<file path="src/rtl/pci_target_ready_ctrl_pkg.sv">
`default_nettype none
// ============================================================================
// Module      : pci_tgt_pkg
// Description : Shared types and constants for the PCI target-ready
//               controller: FSM state encoding, active-low signal levels
//               and a counter-width helper.
// Revision    : 1.0 - initial release
// ============================================================================
package pci_tgt_pkg;

  // Target-side transaction state.
  typedef enum logic [1:0] {
    S_IDLE       = 2'd0,
    S_WAIT       = 2'd1,
    S_READY      = 2'd2,
    S_DISCONNECT = 2'd3
  } tgt_state_e;

  // PCI control lines are active low.
  localparam logic c_ASSERT_N   = 1'b0;
  localparam logic c_DEASSERT_N = 1'b1;

  // Bits needed to hold values 0..max_val; never narrower than one bit so
  // a zero-valued parameter still yields a legal vector.
  function automatic int cnt_width(input int max_val);
    return (max_val < 1) ? 1 : $clog2(max_val + 1);
  endfunction

endpackage
`default_nettype wire

</file>
<file path="src/rtl/pci_target_ready_ctrl_if.sv">
`default_nettype none
// ============================================================================
// Module      : pci_target_ready_ctrl_if
// Description : Bus bundle between the DEVSEL decoder / initiator side /
//               storage block and the target-ready controller.
//   devsel_n, frame_n, irdy_n, storage_ready : into the controller
//   trdy_n, stop_n, data_xfer, burst_count   : out of the controller
//   master modport : the side that drives the bus inputs
//   slave  modport : the target-ready controller
// Revision    : 1.0 - initial release
// ============================================================================
interface pci_target_ready_ctrl_if #(
  parameter int CNT_W = 4
) ();

  logic             devsel_n;
  logic             frame_n;
  logic             irdy_n;
  logic             storage_ready;
  logic             trdy_n;
  logic             stop_n;
  logic             data_xfer;
  logic [CNT_W-1:0] burst_count;

  modport master (
    output devsel_n,
    output frame_n,
    output irdy_n,
    output storage_ready,
    input  trdy_n,
    input  stop_n,
    input  data_xfer,
    input  burst_count
  );

  modport slave (
    input  devsel_n,
    input  frame_n,
    input  irdy_n,
    input  storage_ready,
    output trdy_n,
    output stop_n,
    output data_xfer,
    output burst_count
  );

endinterface
`default_nettype wire

</file>
<file path="src/rtl/pci_target_ready_ctrl_wait_counter.sv">
`default_nettype none
// ============================================================================
// Module      : pci_wait_counter
// Description : Loadable down-counter with a zero flag, clocked on the
//               falling edge of the PCI clock.
//   i_clk  -> clk, rst : falling-edge clock, synchronous active-high reset
//   i_load / i_load_val : load a new count (load wins over decrement)
//   i_dec               : decrement by one (saturates at zero)
//   o_zero              : count is zero
// Revision    : 1.0 - initial release
// ============================================================================
module pci_wait_counter #(
  parameter int WIDTH = 1
) (
  input  wire logic             clk,
  input  wire logic             rst,
  input  wire logic             i_load,
  input  wire logic [WIDTH-1:0] i_load_val,
  input  wire logic             i_dec,
  output logic                  o_zero
);

  logic [WIDTH-1:0] r_count;

  always_ff @(negedge clk) begin
    if (rst) begin
      r_count <= '0;
    end else if (i_load) begin
      r_count <= i_load_val;
    end else if (i_dec && (r_count != '0)) begin
      r_count <= r_count - WIDTH'(1);
    end
  end

  assign o_zero = (r_count == '0);

endmodule
`default_nettype wire

</file>
<file path="src/rtl/pci_target_ready_ctrl.sv">
`default_nettype none
// ============================================================================
// Module      : pci_target_ready_ctrl
// Description : PCI target-ready controller. Drives TRDY#/STOP# for a
//               claimed transaction with programmable initial wait states,
//               storage-paced wait insertion, data-phase counting and a
//               target disconnect after MAX_BURST phases.
//   clk  : PCI clock, all registers update on the falling edge
//   rst  : synchronous active-high reset
//   bus  : slave modport (devsel_n, frame_n, irdy_n, storage_ready in;
//          trdy_n, stop_n, data_xfer, burst_count out)
// Revision    : 1.0 - initial release
// ============================================================================
module pci_target_ready_ctrl
  import pci_tgt_pkg::*;
#(
  parameter int INITIAL_WAIT = 0,
  parameter int MAX_BURST    = 8,
  parameter int CNT_W        = cnt_width(MAX_BURST)
) (
  input  wire logic                clk,
  input  wire logic                rst,
  pci_target_ready_ctrl_if.slave   bus
);

  localparam int WAIT_W       = cnt_width(INITIAL_WAIT);
  localparam int c_WAIT_LOAD  = (INITIAL_WAIT > 0) ? INITIAL_WAIT - 1 : 0;
  localparam bit c_NO_WAIT    = (INITIAL_WAIT == 0);

  tgt_state_e       r_state;
  tgt_state_e       w_state_nxt;
  logic             r_trdy_n;
  logic             w_trdy_nxt;
  logic             r_stop_n;
  logic             w_stop_nxt;
  logic             r_data_xfer;
  logic [CNT_W-1:0] r_burst_count;

  logic             w_xfer;
  logic             w_count_en;
  logic             w_count_clr;
  logic             w_last_allowed;
  logic             w_wait_load;
  logic             w_wait_dec;
  logic             w_wait_zero;

  // A data phase completes when both sides are ready at the sampling edge.
  assign w_xfer         = (r_trdy_n == c_ASSERT_N) && (bus.irdy_n == c_ASSERT_N);
  // This transfer is the last one the target will take in this burst.
  assign w_last_allowed = (r_burst_count == CNT_W'(MAX_BURST - 1));

  pci_wait_counter #(
    .WIDTH (WAIT_W)
  ) u_wait_counter (
    .clk        (clk),
    .rst        (rst),
    .i_load     (w_wait_load),
    .i_load_val (WAIT_W'(c_WAIT_LOAD)),
    .i_dec      (w_wait_dec),
    .o_zero     (w_wait_zero)
  );

  always_ff @(negedge clk) begin
    if (rst) begin
      r_state       <= S_IDLE;
      r_trdy_n      <= c_DEASSERT_N;
      r_stop_n      <= c_DEASSERT_N;
      r_data_xfer   <= 1'b0;
      r_burst_count <= '0;
    end else begin
      r_state     <= w_state_nxt;
      r_trdy_n    <= w_trdy_nxt;
      r_stop_n    <= w_stop_nxt;
      r_data_xfer <= w_count_en;
      if (w_count_clr) begin
        r_burst_count <= '0;
      end else if (w_count_en) begin
        r_burst_count <= r_burst_count + CNT_W'(1);
      end
    end
  end

  always_comb begin
    w_state_nxt = r_state;
    w_trdy_nxt  = r_trdy_n;
    w_stop_nxt  = r_stop_n;
    w_count_en  = 1'b0;
    w_count_clr = 1'b0;
    w_wait_load = 1'b0;
    w_wait_dec  = 1'b0;

    case (r_state)
      S_IDLE: begin
        w_trdy_nxt = c_DEASSERT_N;
        w_stop_nxt = c_DEASSERT_N;
        if (bus.devsel_n == c_ASSERT_N) begin
          w_count_clr = 1'b1;
          if (c_NO_WAIT) begin
            w_state_nxt = S_READY;
            w_trdy_nxt  = ~bus.storage_ready;
          end else begin
            w_state_nxt = S_WAIT;
            w_wait_load = 1'b1;
          end
        end
      end

      S_WAIT: begin
        w_trdy_nxt = c_DEASSERT_N;
        w_stop_nxt = c_DEASSERT_N;
        if (bus.devsel_n == c_DEASSERT_N) begin
          w_state_nxt = S_IDLE;
        end else if (!w_wait_zero) begin
          w_wait_dec = 1'b1;
        end else begin
          w_state_nxt = S_READY;
          w_trdy_nxt  = ~bus.storage_ready;
        end
      end

      S_READY: begin
        w_stop_nxt = c_DEASSERT_N;
        if (bus.devsel_n == c_DEASSERT_N) begin
          // Claim lost: abandon the phase without counting it.
          w_state_nxt = S_IDLE;
          w_trdy_nxt  = c_DEASSERT_N;
        end else if (w_xfer) begin
          w_count_en = 1'b1;
          if (bus.frame_n == c_DEASSERT_N) begin
            w_state_nxt = S_IDLE;
            w_trdy_nxt  = c_DEASSERT_N;
          end else if (w_last_allowed) begin
            w_state_nxt = S_DISCONNECT;
            w_trdy_nxt  = c_DEASSERT_N;
            w_stop_nxt  = c_ASSERT_N;
          end else begin
            w_trdy_nxt = ~bus.storage_ready;
          end
        end else if (r_trdy_n == c_ASSERT_N) begin
          // TRDY# may not be withdrawn until the phase completes.
          w_trdy_nxt = c_ASSERT_N;
        end else begin
          w_trdy_nxt = ~bus.storage_ready;
        end
      end

      S_DISCONNECT: begin
        w_trdy_nxt = c_DEASSERT_N;
        w_stop_nxt = c_ASSERT_N;
        if ((bus.frame_n == c_DEASSERT_N) || (bus.devsel_n == c_DEASSERT_N)) begin
          w_state_nxt = S_IDLE;
          w_stop_nxt  = c_DEASSERT_N;
        end
      end

      default: begin
        w_state_nxt = S_IDLE;
        w_trdy_nxt  = c_DEASSERT_N;
        w_stop_nxt  = c_DEASSERT_N;
      end
    endcase
  end

  assign bus.trdy_n      = r_trdy_n;
  assign bus.stop_n      = r_stop_n;
  assign bus.data_xfer   = r_data_xfer;
  assign bus.burst_count = r_burst_count;

endmodule
`default_nettype wire

</file>
<file path="src/flat_wrapper.sv">
// flat-port wrapper written by rule: the top's interface ports become plain ports
module pci_target_ready_ctrl_flat import pci_tgt_pkg::*;
#(
  parameter int INITIAL_WAIT = 0,
  parameter int MAX_BURST    = 8,
  parameter int CNT_W        = cnt_width(MAX_BURST)
)
  (clk, rst, bus_devsel_n, bus_frame_n, bus_irdy_n, bus_storage_ready, bus_trdy_n, bus_stop_n, bus_data_xfer, bus_burst_count);
  pci_target_ready_ctrl_if #(.CNT_W(CNT_W)) bus_i ();
  input  wire logic clk;
  input  wire logic rst;
  input wire logic [$bits(bus_i.devsel_n)-1:0] bus_devsel_n;
  input wire logic [$bits(bus_i.frame_n)-1:0] bus_frame_n;
  input wire logic [$bits(bus_i.irdy_n)-1:0] bus_irdy_n;
  input wire logic [$bits(bus_i.storage_ready)-1:0] bus_storage_ready;
  output wire logic [$bits(bus_i.trdy_n)-1:0] bus_trdy_n;
  output wire logic [$bits(bus_i.stop_n)-1:0] bus_stop_n;
  output wire logic [$bits(bus_i.data_xfer)-1:0] bus_data_xfer;
  output wire logic [$bits(bus_i.burst_count)-1:0] bus_burst_count;
  assign bus_i.devsel_n = bus_devsel_n;
  assign bus_i.frame_n = bus_frame_n;
  assign bus_i.irdy_n = bus_irdy_n;
  assign bus_i.storage_ready = bus_storage_ready;
  assign bus_trdy_n = bus_i.trdy_n;
  assign bus_stop_n = bus_i.stop_n;
  assign bus_data_xfer = bus_i.data_xfer;
  assign bus_burst_count = bus_i.burst_count;
  pci_target_ready_ctrl #(.INITIAL_WAIT(INITIAL_WAIT), .MAX_BURST(MAX_BURST), .CNT_W(CNT_W)) u_core (.clk(clk), .rst(rst), .bus(bus_i));
endmodule
</file>
<file path="config.mk">
export PLATFORM = asap7
export DESIGN_NAME = pci_target_ready_ctrl_flat
export DESIGN_NICKNAME = d
export VERILOG_FILES = /design/src/rtl/pci_target_ready_ctrl_pkg.sv /design/src/rtl/pci_target_ready_ctrl_if.sv /design/src/rtl/pci_target_ready_ctrl_wait_counter.sv /design/src/rtl/pci_target_ready_ctrl.sv /design/src/flat_wrapper.sv
export SDC_FILE = /design/constraint.sdc
export NUM_CORES = 1
export LEC_CHECK = 0
export BUFFER_PORTS_ARGS = -buffer_cell BUFx2_ASAP7_75t_R
export CORE_MARGIN = 1
export CORE_UTILIZATION = 45
export CORNER = TC
export DETAILED_ROUTE_END_ITERATION = 6
export PLACE_DENSITY = 0.72
export SLEW_MARGIN = 0
export SYNTH_ARGS = -nofsm -noshare
export SYNTH_HDL_FRONTEND = slang
export SYNTH_SLANG_ARGS = --single-unit
</file>
<file path="constraint.sdc">
# times in ps, capacitances in fF
create_clock -name clk -period 300 [get_ports clk]
set_input_delay 60 -clock clk [delete_from_list [all_inputs] [get_ports clk]]
set_output_delay 60 -clock clk [all_outputs]
set_load 0.5 [all_outputs]
</file>
==> metrics.md, run 1 <==
| Metric | Value |
|---|---|
| Clock group share of total power | `33.4%` |
| Critical path data required time | `~240 ps` |
| Antenna Cells | `0` |
| Final max-slew violation count | `0` |
| Layout Cell Area excl Fill | `14.1 µm²` |
| CTS Root Buffer Type | `BUFx2_ASAP7_75t_R` |
| Synth Register Bits | `10` |
| Antenna viol nets, final | `0` |
| Total detailed-routing wirelength | `181 µm` |
| Total GRT Usage | `5.76%` |
| Number of buffers and inverters on the critical path | `2` |
| Fin worst setup slack | `-47.9 ps` |
| Setup tns final | `-386 ps` |
| Post-synthesis cell type count | `23` |
| Number of inserted filler cells in the final layout | `80` |
| Syn Inst Count | `71` |
| Total DRC errors in the routed layout | `0` |
| Number of sinks handled by clock tree synthesis | `10` |
| Cell Count, Final, Fillers Out | `142` |
| Capturing instance or port of the critical path | `bus_burst_count[1]` |
| Most frequent standard cell in the layout excluding fill and tap cells | `BUFx3_ASAP7_75t_R` |
| Startpoint of the most critical register-to-register path | `u_core.r_state[0]` |
| Number of H-tree levels | `1` |
| Routed wire length per instance | `1.27 µm` |
| Aggregate global routing overflow | `0` |
| Cell leakage power | `15.3 nW` |
| Switching fraction of total power | `25.8%` |
| Placed Cells incl. Taps | `129` |
| Internal power of the cells | `67.4 µW` |
| Y dimension of the die | `6.48 µm` |
| Share of power burned in registers | `a little under half` |
| Via count of the routed design | `772` |
| Setup Skew | `2.11 ps` |
| Comb pwr share | `20.6%` |
| Critical path type | `reg2out` |
| Most frequent cells in the layout | `BUFx3_ASAP7_75t_R, DFFLQNx1_ASAP7_75t_R, INVx1_ASAP7_75t_R, BUFx2_ASAP7_75t_R` |
| Reg-to-reg setup timing slack | `59 ps` |
| Clock transition at the register clock pins on the worst setup and hold paths after CTS | `around 17 ps` |
| Post-Syn Nets | `77` |
| Result of the run | `complete, but fails checks` |
| Total of warnings raised by yosys | `1` |
| Largest net degree at the start of global routing | `12` |
| Total standard cell area after synthesis | `9.03 µm²` |
| Count of max-cap constraint violations | `0` |
| Switching power of the nets | `23.4 µW` |
| Vias in the first global route | `786` |
| Setup repair after global routing missed its margin | `yes` |
| Worst relative slew slack | `between 70% and 80%` |
| Clock latency on the worst-skew pair | `roughly 42 ps` |
| Capturing point of the worst reg2reg path | `u_core.bus.burst_count[3]` |
| Peak supply drop | `around 0.0023 V` |
| Count of pins on the block boundary | `13` |
| Final hold viol count | `0` |
| Die area | `42.0 µm²` |
| Number of CTS-inserted buffers | `3` |
| Share of final-layout standard cells stronger than drive strength 1 | `approximately 63%` |
| Floorplan die width | `approximately 6.5 µm` |
| Worst Setup End Kind | `output port` |
| Total power per unit cell area | `6430 nW/µm²` |
| Hold Path Class | `reg2reg` |
| Cell depth of the worst flop-to-flop path | `5` |
| Final layout net count | `117` |
| Crit path cell chain | `INVx1 > BUFx3` |
| Placer's final routability congestion estimate | `0.481` |
| Length of the first detailed-routing pass in iterations | `2` |
| Gate family responsible for the most delay along the worst path | `flip-flops` |
| Pin slew with the least headroom to its limit | `88.0 ps` |
| Sequential area share after synthesis | `approximately a third` |
| Count of standard-cell rows | `16` |
| Via-per-instance ratio | `5.44` |
| Instance count on the critical path | `2` |
| CTS tree | `done` |
| CTS Hold Bufs | `0` |
| Highest net fanout along the worst path | `2` |
| Cell area after placement | `about 12 µm²` |
| Maximum buffer depth of the clock tree | `2` |
| Total of buffers placed on input and output ports | `12` |
| Number of DRC markers in iteration 0 | `1` |
| Signed area change from the synthesized netlist to the final layout | `56.4%` |
| Setup violation total in the final timing report | `14` |
| Failing checks | `negative setup slack` |
| Global-route wire length before repair | `308 µm` |
| Arrival @ worst endpoint | `288 ps` |
| Effective utilization at floorplan | `a little under half` |
| Delay of the slowest critical-path stage | `61 ps` |
| Worst setup SP type | `register` |
| Detailed placement HPWL | `138 µm` |
| Post-synthesis average cell area | `0.127 µm²` |
| Library cell contributing the largest single delay on the critical path | `DFFLQNx1_ASAP7_75t_R` |
| Core area | `about 19 µm²` |
| Launching instance or port of the critical path | `u_core.bus.burst_count[1]` |
## power by group through the flow
stage / Combinational, mW / Clock (mW) / Sequential, mW
after floorplan: 0.0126 / 0 / 0.0420
after global placement: 0.0151 / 0 / 0.0431
after detailed placement: 0.0152 / 0 / 0.0431
after CTS: 0.0172 / 0.0312 / 0.0417
after global routing: 0.0195 / 0.0328 / 0.0418
final: 0.0187 / 0.0304 / 0.0417
## how the worst min path moves through the flow
stage	startpoint	endpoint	slack [ps]	cells past startpoint
floorplan	u_core.u_wait_counter.r_count	u_core.u_wait_counter.r_count	62	1
global placement	u_core.u_wait_counter.r_count	u_core.u_wait_counter.r_count	65	1
detailed placement	u_core.u_wait_counter.r_count	u_core.u_wait_counter.r_count	66	1
CTS	u_core.u_wait_counter.r_count	u_core.u_wait_counter.r_count	65	1
global route	u_core.u_wait_counter.r_count	u_core.u_wait_counter.r_count	69	1
finish	u_core.u_wait_counter.r_count	u_core.u_wait_counter.r_count	65	1
## per-layer routing
metal / up-vias / track usage, % / routed length, µm / part of all wire (%)
M1: 325 / - / - / -
M2: 406 / 11.6 / 67 / 37
M3: 34 / 11.4 / 93 / 51
M4: 7 / 4.20 / 18 / 9.9
M5: 0 / 1.02 / 2 / 1.1
M6: 0 / 0 / 0 / 0
M7: - / 0 / 0 / 0
## worst register-to-register path, stage delays in order (launching register included)
cell                  delay (ps)
DFFLQNx1_ASAP7_75t_R          84
INVx2_ASAP7_75t_R             25
OR5x1_ASAP7_75t_R             53
BUFx3_ASAP7_75t_R             25
OA31x2_ASAP7_75t_R            23
OA21x2_ASAP7_75t_R            24
## cells in the mapped netlist (all sizes together)
cell type / instances / area [µm²]
INV: 13 / 0.627
DFFLQN: 10 / 2.92
AND3: 5 / 0.437
OR3: 5 / 0.437
AND2: 4 / 0.350
OA211: 4 / 0.467
AO21: 3 / 0.277
BUF: 3 / 0.379
NAND2: 3 / 0.262
OA31: 3 / 0.656
OAI21: 3 / 0.350
OR2: 3 / 0.262
AND5: 2 / 0.233
AOI211: 2 / 0.350
NOR2: 2 / 0.175
OR5: 2 / 0.233
AO31: 1 / 0.233
OA21: 1 / 0.102
OR4: 1 / 0.117
XNOR2: 1 / 0.160
## metrics by stage
stage                     power (mW)  worst slack [ps]  utilization [%]  hold WS (ps)
after floorplan               0.0546             -63.5                -          62.3
after global placement        0.0582             -71.8             63.7          65.4
after detailed placement      0.0583             -73.9             63.7          65.7
after CTS                     0.0900             -48.8             71.5          65.5
after global routing          0.0941             -55.1             73.8          68.5
final                         0.0908             -47.9             73.8          64.8
## cells by family (layout without fill, tap and decap cells)
family                 after synthesis  count (layout)  synth area share (%)
AND/OR/NAND/NOR                     27              27                  27.8
XOR/XNOR                             1               1                  1.78
AO/OA/AOI/OAI                       17              17                  27.0
flip-flops                          10              10                  32.3
buffers and inverters               16              55                  11.1
## sequential cells by signal, indices dropped and copies added (netlist names)
name	cells
u_core.bus.trdy_n	1
u_core.u_wait_counter.r_count	1
u_core.bus.stop_n	1
u_core.bus.burst_count	4
u_core.r_state	2
u_core.bus.data_xfer	1
## final cells by class
class	count	area, µm²	share of cell area (%)
Clock buffer	4	0.335	2.38
Inverter	13	0.671	4.75
Multi-Input combinational cell	45	5.39	38.2
Sequential cell	10	2.92	20.7
Tap cell	32	0.933	6.61
Timing Repair Buffer	38	3.86	27.4
## timing repair
item                       CTS  global route
gates cloned                 0             0
resized for setup           17             5
pin swaps                   12             7
setup endpoints to repair   14            14
setup buffers                8             1
No activity file was read; power rests on OpenSTA's default activity.
==> run 2, diff against run 1 <==
CORE_UTILIZATION = 30   (was 45)
PLACE_DENSITY = 0.54   (was 0.72)
==> run 2 against run 1 <==
  * The run still ends with negative setup slack unresolved
  * Cell count up 7.7%
  * Clock skew grew 0.59 ps
  * Largest power group unchanged
  * Critical endpoint is now bus_burst_count[0]
  * Global-route usage decreased by 1.5 points
  * First-iteration DRC count grew to 10 times the previous value
  * Non-clock buffer count grew 3
  * Sequential power barely moved
  * Count of clock-buffer cells in the layout unchanged
==> metrics.md, run 2 (synthesis results as in run 1) <==
| Metric | Value |
|---|---|
| Sum of internal, switching and leakage power | `89.9 µW (-0.94%)` |
| Worst slack at placement | `-75.7 ps (-1.77 ps)` |
| Peak supply drop | `0.00285 V (+26%)` |
| Via count of the routed design | `728 (-5.7%)` |
| Clock transition at the register clock pins on the worst setup and hold paths after CTS | `19 ps (about the same)` |
| Core area | `29.5 µm² (+54%)` |
| CTS Hold Bufs | `0 (unchanged)` |
| Total power per unit cell area | `6270 nW/µm² (-2.5%)` |
| GR M4 Demand/Resource | `1.31% (-2.9 points)` |
| Number of DRC markers in iteration 0 | `10 (+9)` |
| Worst setup SP type | `register` |
| Antenna viol nets, final | `0 (unchanged)` |
| Clock latency on the worst-skew pair | `42 ps (about the same)` |
| Setup repair after global routing missed its margin | `yes` |
| Crit path cell chain | `INVx2 > BUFx3` |
| Setup tns final | `-355 ps (+31.5 ps)` |
| Utilization of the core after routing | `48.7% (-25 points)` |
| Most frequent standard cell in the layout excluding fill and tap cells | `BUFx3_ASAP7_75t_R` |
| CTS Root Buffer Type | `BUFx2_ASAP7_75t_R` |
| Worst relative slew slack | `71.8% (-0.70 points)` |
| Length of the first detailed-routing pass in iterations | `2 (unchanged)` |
| Antenna Cells | `0 (unchanged)` |
| Worst Setup End Kind | `output port` |
| Final layout net count | `120 (+2.6%)` |
| M3 track demand over resource in global routing | `7.70% (-3.7 points)` |
| Effective utilization at floorplan | `30.6% (-17 points)` |
| Share of final-layout standard cells stronger than drive strength 1 | `63.7% (+0.99 points)` |
| Setup violation total in the final timing report | `11 (-3)` |
| Via-per-instance ratio | `4.76 (-12%)` |
| Number of sinks handled by clock tree synthesis | `10 (unchanged)` |
| Global-route wire length before repair | `312 µm (+1.3%)` |
| Result of the run | `complete, but fails checks` |
| CTS tree | `done` |
| Signed area change from the synthesized netlist to the final layout | `58.8%` |
| Arrival @ worst endpoint | `288 ps (about the same)` |
| Routed wire length per instance | `1.20 µm (-5.7%)` |
| Number of H-tree levels | `1 (unchanged)` |
| Setup Skew | `2.70 ps (+0.590 ps)` |
| Count of standard-cell rows | `20 (+4)` |
| Fin worst setup slack | `-48.3 ps (-0.432 ps)` |
| Most frequent cells in the layout | `BUFx3_ASAP7_75t_R, DFFLQNx1_ASAP7_75t_R, INVx1_ASAP7_75t_R, BUFx2_ASAP7_75t_R` |
| Delay of the slowest critical-path stage | `65 ps (+4 ps)` |
| Final max-slew violation count | `0 (unchanged)` |
| Maximum buffer depth of the clock tree | `2 (unchanged)` |
| Global Route M2 Usage | `9.36% (-2.2 points)` |
| Aggregate global routing overflow | `0 (unchanged)` |
| Number of CTS-inserted buffers | `3 (unchanged)` |
| Pin slew with the least headroom to its limit | `90.2 ps (+2.25 ps)` |
| Die area | `56.0 µm² (+33%)` |
| Cell leakage power | `15.5 nW (+1.0%)` |
| Critical path type | `reg2out` |
| Largest net degree at the start of global routing | `12 (unchanged)` |
| Library cell contributing the largest single delay on the critical path | `DFFLQNx1_ASAP7_75t_R` |
| Hold Path Class | `reg2reg` |
| Layer with the highest usage after global routing | `M2` |
| Critical path data required time | `240 ps (about the same)` |
| Total DRC errors in the routed layout | `0 (unchanged)` |
| Floorplan die width | `7.48 µm (+16%)` |
| Failing checks | `negative setup slack` |
| Total of buffers placed on input and output ports | `12 (unchanged)` |
| Count of max-cap constraint violations | `0 (unchanged)` |
| Count of pins on the block boundary | `13 (unchanged)` |
| Highest net fanout along the worst path | `2 (unchanged)` |
| Total GRT Usage | `4.30% (-1.5 points)` |
| Detailed placement HPWL | `138 µm (-0.36%)` |
| Placer's final routability congestion estimate | `0.477 (-0.89%)` |
| Final hold viol count | `0 (unchanged)` |
| Vias in the first global route | `711 (-9.5%)` |
| Y dimension of the die | `7.48 µm (+16%)` |
| Number of flip-flops under the largest register name | `4 (unchanged)` |
| Total detailed-routing wirelength | `184 µm (+1.7%)` |
-- run 2: cell count changes in the layout (fill, tap and decap cells not counted), sizes merged --
cell / delta
BUF: +3
-- run 2: through the flow --
stage | hold WS (ps) | instance area [µm²] | cells
finish | 64.6 | 14.3 | 153
global route | 68.2 | 14.3 | 153
CTS | 65.6 | 14.0 | 149
detailed placement | 66.1 | 12.5 | 139
global placement | 66.0 | 12.5 | 139
floorplan | 62.3 | 9.33 | 71
-- run 2: final timing paths --
check        slack [ps]  depth (start not counted)                           from                            end
max                 -48                          2      u_core.bus.burst_count[0]             bus_burst_count[0]
min                  65                          1  u_core.u_wait_counter.r_count  u_core.u_wait_counter.r_count
max reg2reg          58                          5              u_core.r_state[0]      u_core.bus.burst_count[3]
min reg2reg          65                          1  u_core.u_wait_counter.r_count  u_core.u_wait_counter.r_count
-- run 2: timing repair --
action | 4_1_cts | 5_1_grt
resized for setup | 17 | 2
setup endpoints to repair | 14 | 13
setup buffers | 6 | 4
pin swaps | 9 | 5
-- run 2: critical path: cells and delay by family, from the launching register on --
family | cells | cell delay [ps]
buffers and inverters | 2 | 31
DFF | 1 | 65
-- run 2: routing by layer --
layer / part of all wire, % / up-vias / wire length (µm)
M1: - / 331 / -
M2: 42 / 362 / 77
M3: 48 / 26 / 88
M4: 4.3 / 9 / 8
M5: 5.4 / 0 / 10
M6: 0 / 0 / 0
M7: 0 / - / 0
-- run 2: where the power goes --
part           switching (mW)  internal (mW)
Clock                  0.0146         0.0163
Combinational         0.00718         0.0100
Sequential            0.00188         0.0399
-- run 2: final cells by class --
type	instances	area, µm²
fillers	157	15.1
flip-flops and latches	10	2.92
multi-input cells	45	5.34
well taps	40	1.17
clock buffers	4	0.335
repair buffers	41	3.89
inverters	13	0.685
==> run 3, diff against run 2 <==
ABC_AREA = 1   (was unset)
PLACE_DENSITY = 0.53   (was 0.54)
==> run 3 against run 2 <==
  * The flow still finishes with violations (negative setup slack)
  * Die area grew 19%
  * Power is 2.9% lower
  * Cell count grew 17%
  * Largest cell class unchanged
  * Highest routed layer unchanged
==> metrics.md, run 3 <==
| Metric | Value |
|---|---|
| Result of the run | `complete, but fails checks` |
| Failing checks | `negative setup slack` |
| Cell leakage power | `17.5 nW (+13%)` |
| Highest net fanout along the worst path | `2 (unchanged)` |
| Synth Register Bits | `10 (unchanged)` |
| Post-Syn Nets | `95 (+23%)` |
| Syn Inst Count | `89 (+25%)` |
| Y dimension of the die | `8.17 µm (+9.1%)` |
| Area share of the leading cell type in the synthesized netlist | `25.5% (-6.8 points)` |
| Number of H-tree levels | `1 (unchanged)` |
| Total detailed-routing wirelength | `200 µm (+8.7%)` |
| Peak supply drop | `0.00119 V (-58%)` |
| Maximum buffer depth of the clock tree | `2 (unchanged)` |
| Library cell contributing the largest single delay on the critical path | `DFFLQNx1_ASAP7_75t_R` |
| Number of buffers and inverters on the critical path | `2 (unchanged)` |
| Final max-slew violation count | `0 (unchanged)` |
| Utilization of the core after routing | `45.4% (-3.3 points)` |
| Effective utilization at floorplan | `31.5% (+0.85 points)` |
| Fin worst setup slack | `-46.5 ps (+1.79 ps)` |
| Total of buffers placed on input and output ports | `12 (unchanged)` |
| CTS Root Buffer Type | `BUFx2_ASAP7_75t_R` |
| Final layout net count | `143 (+19%)` |
| Switching power of the nets | `26.4 µW (+11%)` |
| Number of flip-flops under the largest register name | `4 (unchanged)` |
| Switching fraction of total power | `30.2% (+3.9 points)` |
| Via-per-instance ratio | `4.64 (-2.5%)` |
| Detailed placement HPWL | `158 µm (+15%)` |
| Number of sinks handled by clock tree synthesis | `10 (unchanged)` |
| CTS Hold Bufs | `0 (unchanged)` |
| Critical path type | `reg2out` |
| Count of standard-cell rows | `22 (+10%)` |
| Share of final-layout standard cells stronger than drive strength 1 | `57.8% (-5.9 points)` |
| Internal power of the cells | `60.9 µW (-8.1%)` |
| Floorplan die width | `8.17 µm (+9.1%)` |
| Final hold viol count | `0 (unchanged)` |
| Total DRC errors in the routed layout | `0 (unchanged)` |
| Worst Setup End Kind | `output port` |
| Total standard cell area after synthesis | `11.4 µm² (+26%)` |
| Number of CTS-inserted buffers | `3 (unchanged)` |
| Clock latency on the worst-skew pair | `41 ps (about the same)` |
| Delay of the slowest critical-path stage | `60 ps (-5 ps)` |
| Antenna viol nets, final | `0 (unchanged)` |
| Post-synthesis cell type count | `23 (unchanged)` |
| Share of power burned in registers | `49.1% (+2.7 points)` |
| Setup repair after global routing missed its margin | `yes` |
| Largest net degree at the start of global routing | `9 (-3)` |
| Setup violation total in the final timing report | `7 (-4)` |
| Comb pwr share | `24.4% (+5.2 points)` |
| Critical path data required time | `240 ps (about the same)` |
| Total GRT Usage | `4.25% (-0.056 points)` |
| Hold Path Class | `reg2reg` |
| Total power per unit cell area | `5310 nW/µm² (-15%)` |
| Antenna Cells | `0 (unchanged)` |
| Sequential area share after synthesis | `25.5% (-6.8 points)` |
| Most frequent standard cell in the layout excluding fill and tap cells | `BUFx3_ASAP7_75t_R` |
| Signed area change from the synthesized netlist to the final layout | `44.1%` |
| Worst relative slew slack | `54.8% (-17 points)` |
| Worst setup SP type | `register` |
| Vias in the first global route | `832 (+17%)` |
| Aggregate global routing overflow | `0 (unchanged)` |
| Number of DRC markers in iteration 0 | `5 (-5)` |
| Worst slack at placement | `-51.2 ps (+24.4 ps)` |
| Core area | `36.2 µm² (+23%)` |
| Die area | `66.7 µm² (+19%)` |
| Most frequent cells in the layout | `BUFx3_ASAP7_75t_R, INVx1_ASAP7_75t_R, DFFLQNx1_ASAP7_75t_R, NOR2x2_ASAP7_75t_R` |
| Placer's final routability congestion estimate | `0.459 (-3.8%)` |
| Setup tns final | `-282 ps (+73.0 ps)` |
| Area contributors post-synth | `DFFLQNx1_ASAP7_75t_R, NOR2x2_ASAP7_75t_R, BUFx12f_ASAP7_75t_R` |
| Total of warnings raised by yosys | `1 (unchanged)` |
| Crit path cell chain | `INVx1 > BUFx3` |
| Share of flip-flops with an asynchronous set or reset | `0% (unchanged)` |
| CTS tree | `done` |
| Count of pins on the block boundary | `13 (unchanged)` |
| Gate family responsible for the most delay along the worst path | `flip-flops` |
| Clock transition at the register clock pins on the worst setup and hold paths after CTS | `16 ps (-2 ps)` |
| Yosys top cell by area | `DFFLQNx1_ASAP7_75t_R` |
| Post-synth top flop | `DFFLQNx1_ASAP7_75t_R` |
| Via count of the routed design | `830 (+14%)` |
| Setup Skew | `2.05 ps (-0.653 ps)` |
| Global-route wire length before repair | `353 µm (+13%)` |
| Post-synthesis average cell area | `0.128 µm² (+0.91%)` |
| Arrival @ worst endpoint | `287 ps (-2 ps)` |
| Routed wire length per instance | `1.12 µm (-7.1%)` |
| Pin slew with the least headroom to its limit | `145 ps (+54.4 ps)` |
| Synth top cells by count | `INVx1_ASAP7_75t_R, DFFLQNx1_ASAP7_75t_R, NOR2x2_ASAP7_75t_R` |
| Leading cell type by number of instances after synthesis | `INVx1_ASAP7_75t_R` |
| Clock group share of total power | `26.5% (-7.9 points)` |
| Length of the first detailed-routing pass in iterations | `2 (unchanged)` |
| Count of max-cap constraint violations | `0 (unchanged)` |
## run 3: cell types whose count changed after synthesis, moves of 5 or more
cell                 change
NAND2x2_ASAP7_75t_R      +5
NOR2x2_ASAP7_75t_R       +8
AO21x1_ASAP7_75t_R       +5
AOI21x1_ASAP7_75t_R      +5
## run 3: worst register-to-register path, stage by stage (launching register included)
cell	delay, ps
DFFLQNx1_ASAP7_75t_R	60
INVx1_ASAP7_75t_R	16
BUFx3_ASAP7_75t_R	19
BUFx3_ASAP7_75t_R	15
BUFx3_ASAP7_75t_R	15
BUFx3_ASAP7_75t_R	15
BUFx3_ASAP7_75t_R	15
BUFx3_ASAP7_75t_R	15
BUFx3_ASAP7_75t_R	15
BUFx3_ASAP7_75t_R	15
BUFx3_ASAP7_75t_R	15
BUFx3_ASAP7_75t_R	15
BUFx3_ASAP7_75t_R	15
BUFx3_ASAP7_75t_R	16
AOI21x1_ASAP7_75t_R	9
## run 3: area by class of cell
class / instances / area [µm²]
inverters: 17 / 0.919
well taps: 44 / 1.28
repair buffers: 46 / 4.05
clock buffers: 3 / 0.219
multi-input cells: 59 / 7.06
fillers: 191 / 19.8
flip-flops and latches: 10 / 2.92
## run 3: metal layers
metal	up-vias	GRT usage (%)	routed length [µm]
M1	369	-	-
M2	423	9.20	83
M3	30	8.30	95
M4	8	0.991	14
M5	0	2.34	7
M6	0	0	0
M7	-	0	0
## run 3: path summary, 6_finish.rpt
kind                                                     from                             to  slack (ps)  depth (start not counted)
worst max-delay path                u_core.bus.burst_count[2]             bus_burst_count[2]         -47                          2
worst min-delay path            u_core.u_wait_counter.r_count  u_core.u_wait_counter.r_count          85                          2
worst max register to register      u_core.bus.burst_count[0]      u_core.bus.burst_count[0]          20                         14
worst min register to register  u_core.u_wait_counter.r_count  u_core.u_wait_counter.r_count          85                          2
## run 3: cells by family (layout without fill, tap and decap cells)
group                  count (synthesis)  in the layout  synth area share (%)
buffers and inverters                 20             66                  14.8
AND/OR/NAND/NOR                       39             39                  41.5
AO/OA/AOI/OAI                         20             20                  18.1
flip-flops                            10             10                  25.5
## run 3: metrics by stage
step,power (mW),hold slack [ps],cell area [µm²],instances
floorplan,0.0607,66.9,11.5,89
global placement,0.0639,75.9,14.7,162
detailed placement,0.0639,78.3,14.7,162
CTS,0.0874,85.6,16.4,180
global route,0.0906,87.6,16.4,179
finish,0.0873,84.6,16.4,179
## run 3: repair_timing
item / CTS / global route
setup buffers: 15 / 2
pin swaps: 0 / 1
endpoints found under the setup margin: 10 / 10
resized for setup: 9 / 2
## run 3: power by group through the flow
| stage | registers (mW) | logic (mW) | clock network, mW |
|---|---|---|---|
| floorplan | 0.0419 | 0.0188 | 0 |
| global placement | 0.0439 | 0.0200 | 0 |
| detailed placement | 0.0439 | 0.0200 | 0 |
| CTS | 0.0425 | 0.0208 | 0.0241 |
| global route | 0.0429 | 0.0222 | 0.0256 |
| finish | 0.0428 | 0.0213 | 0.0232 |
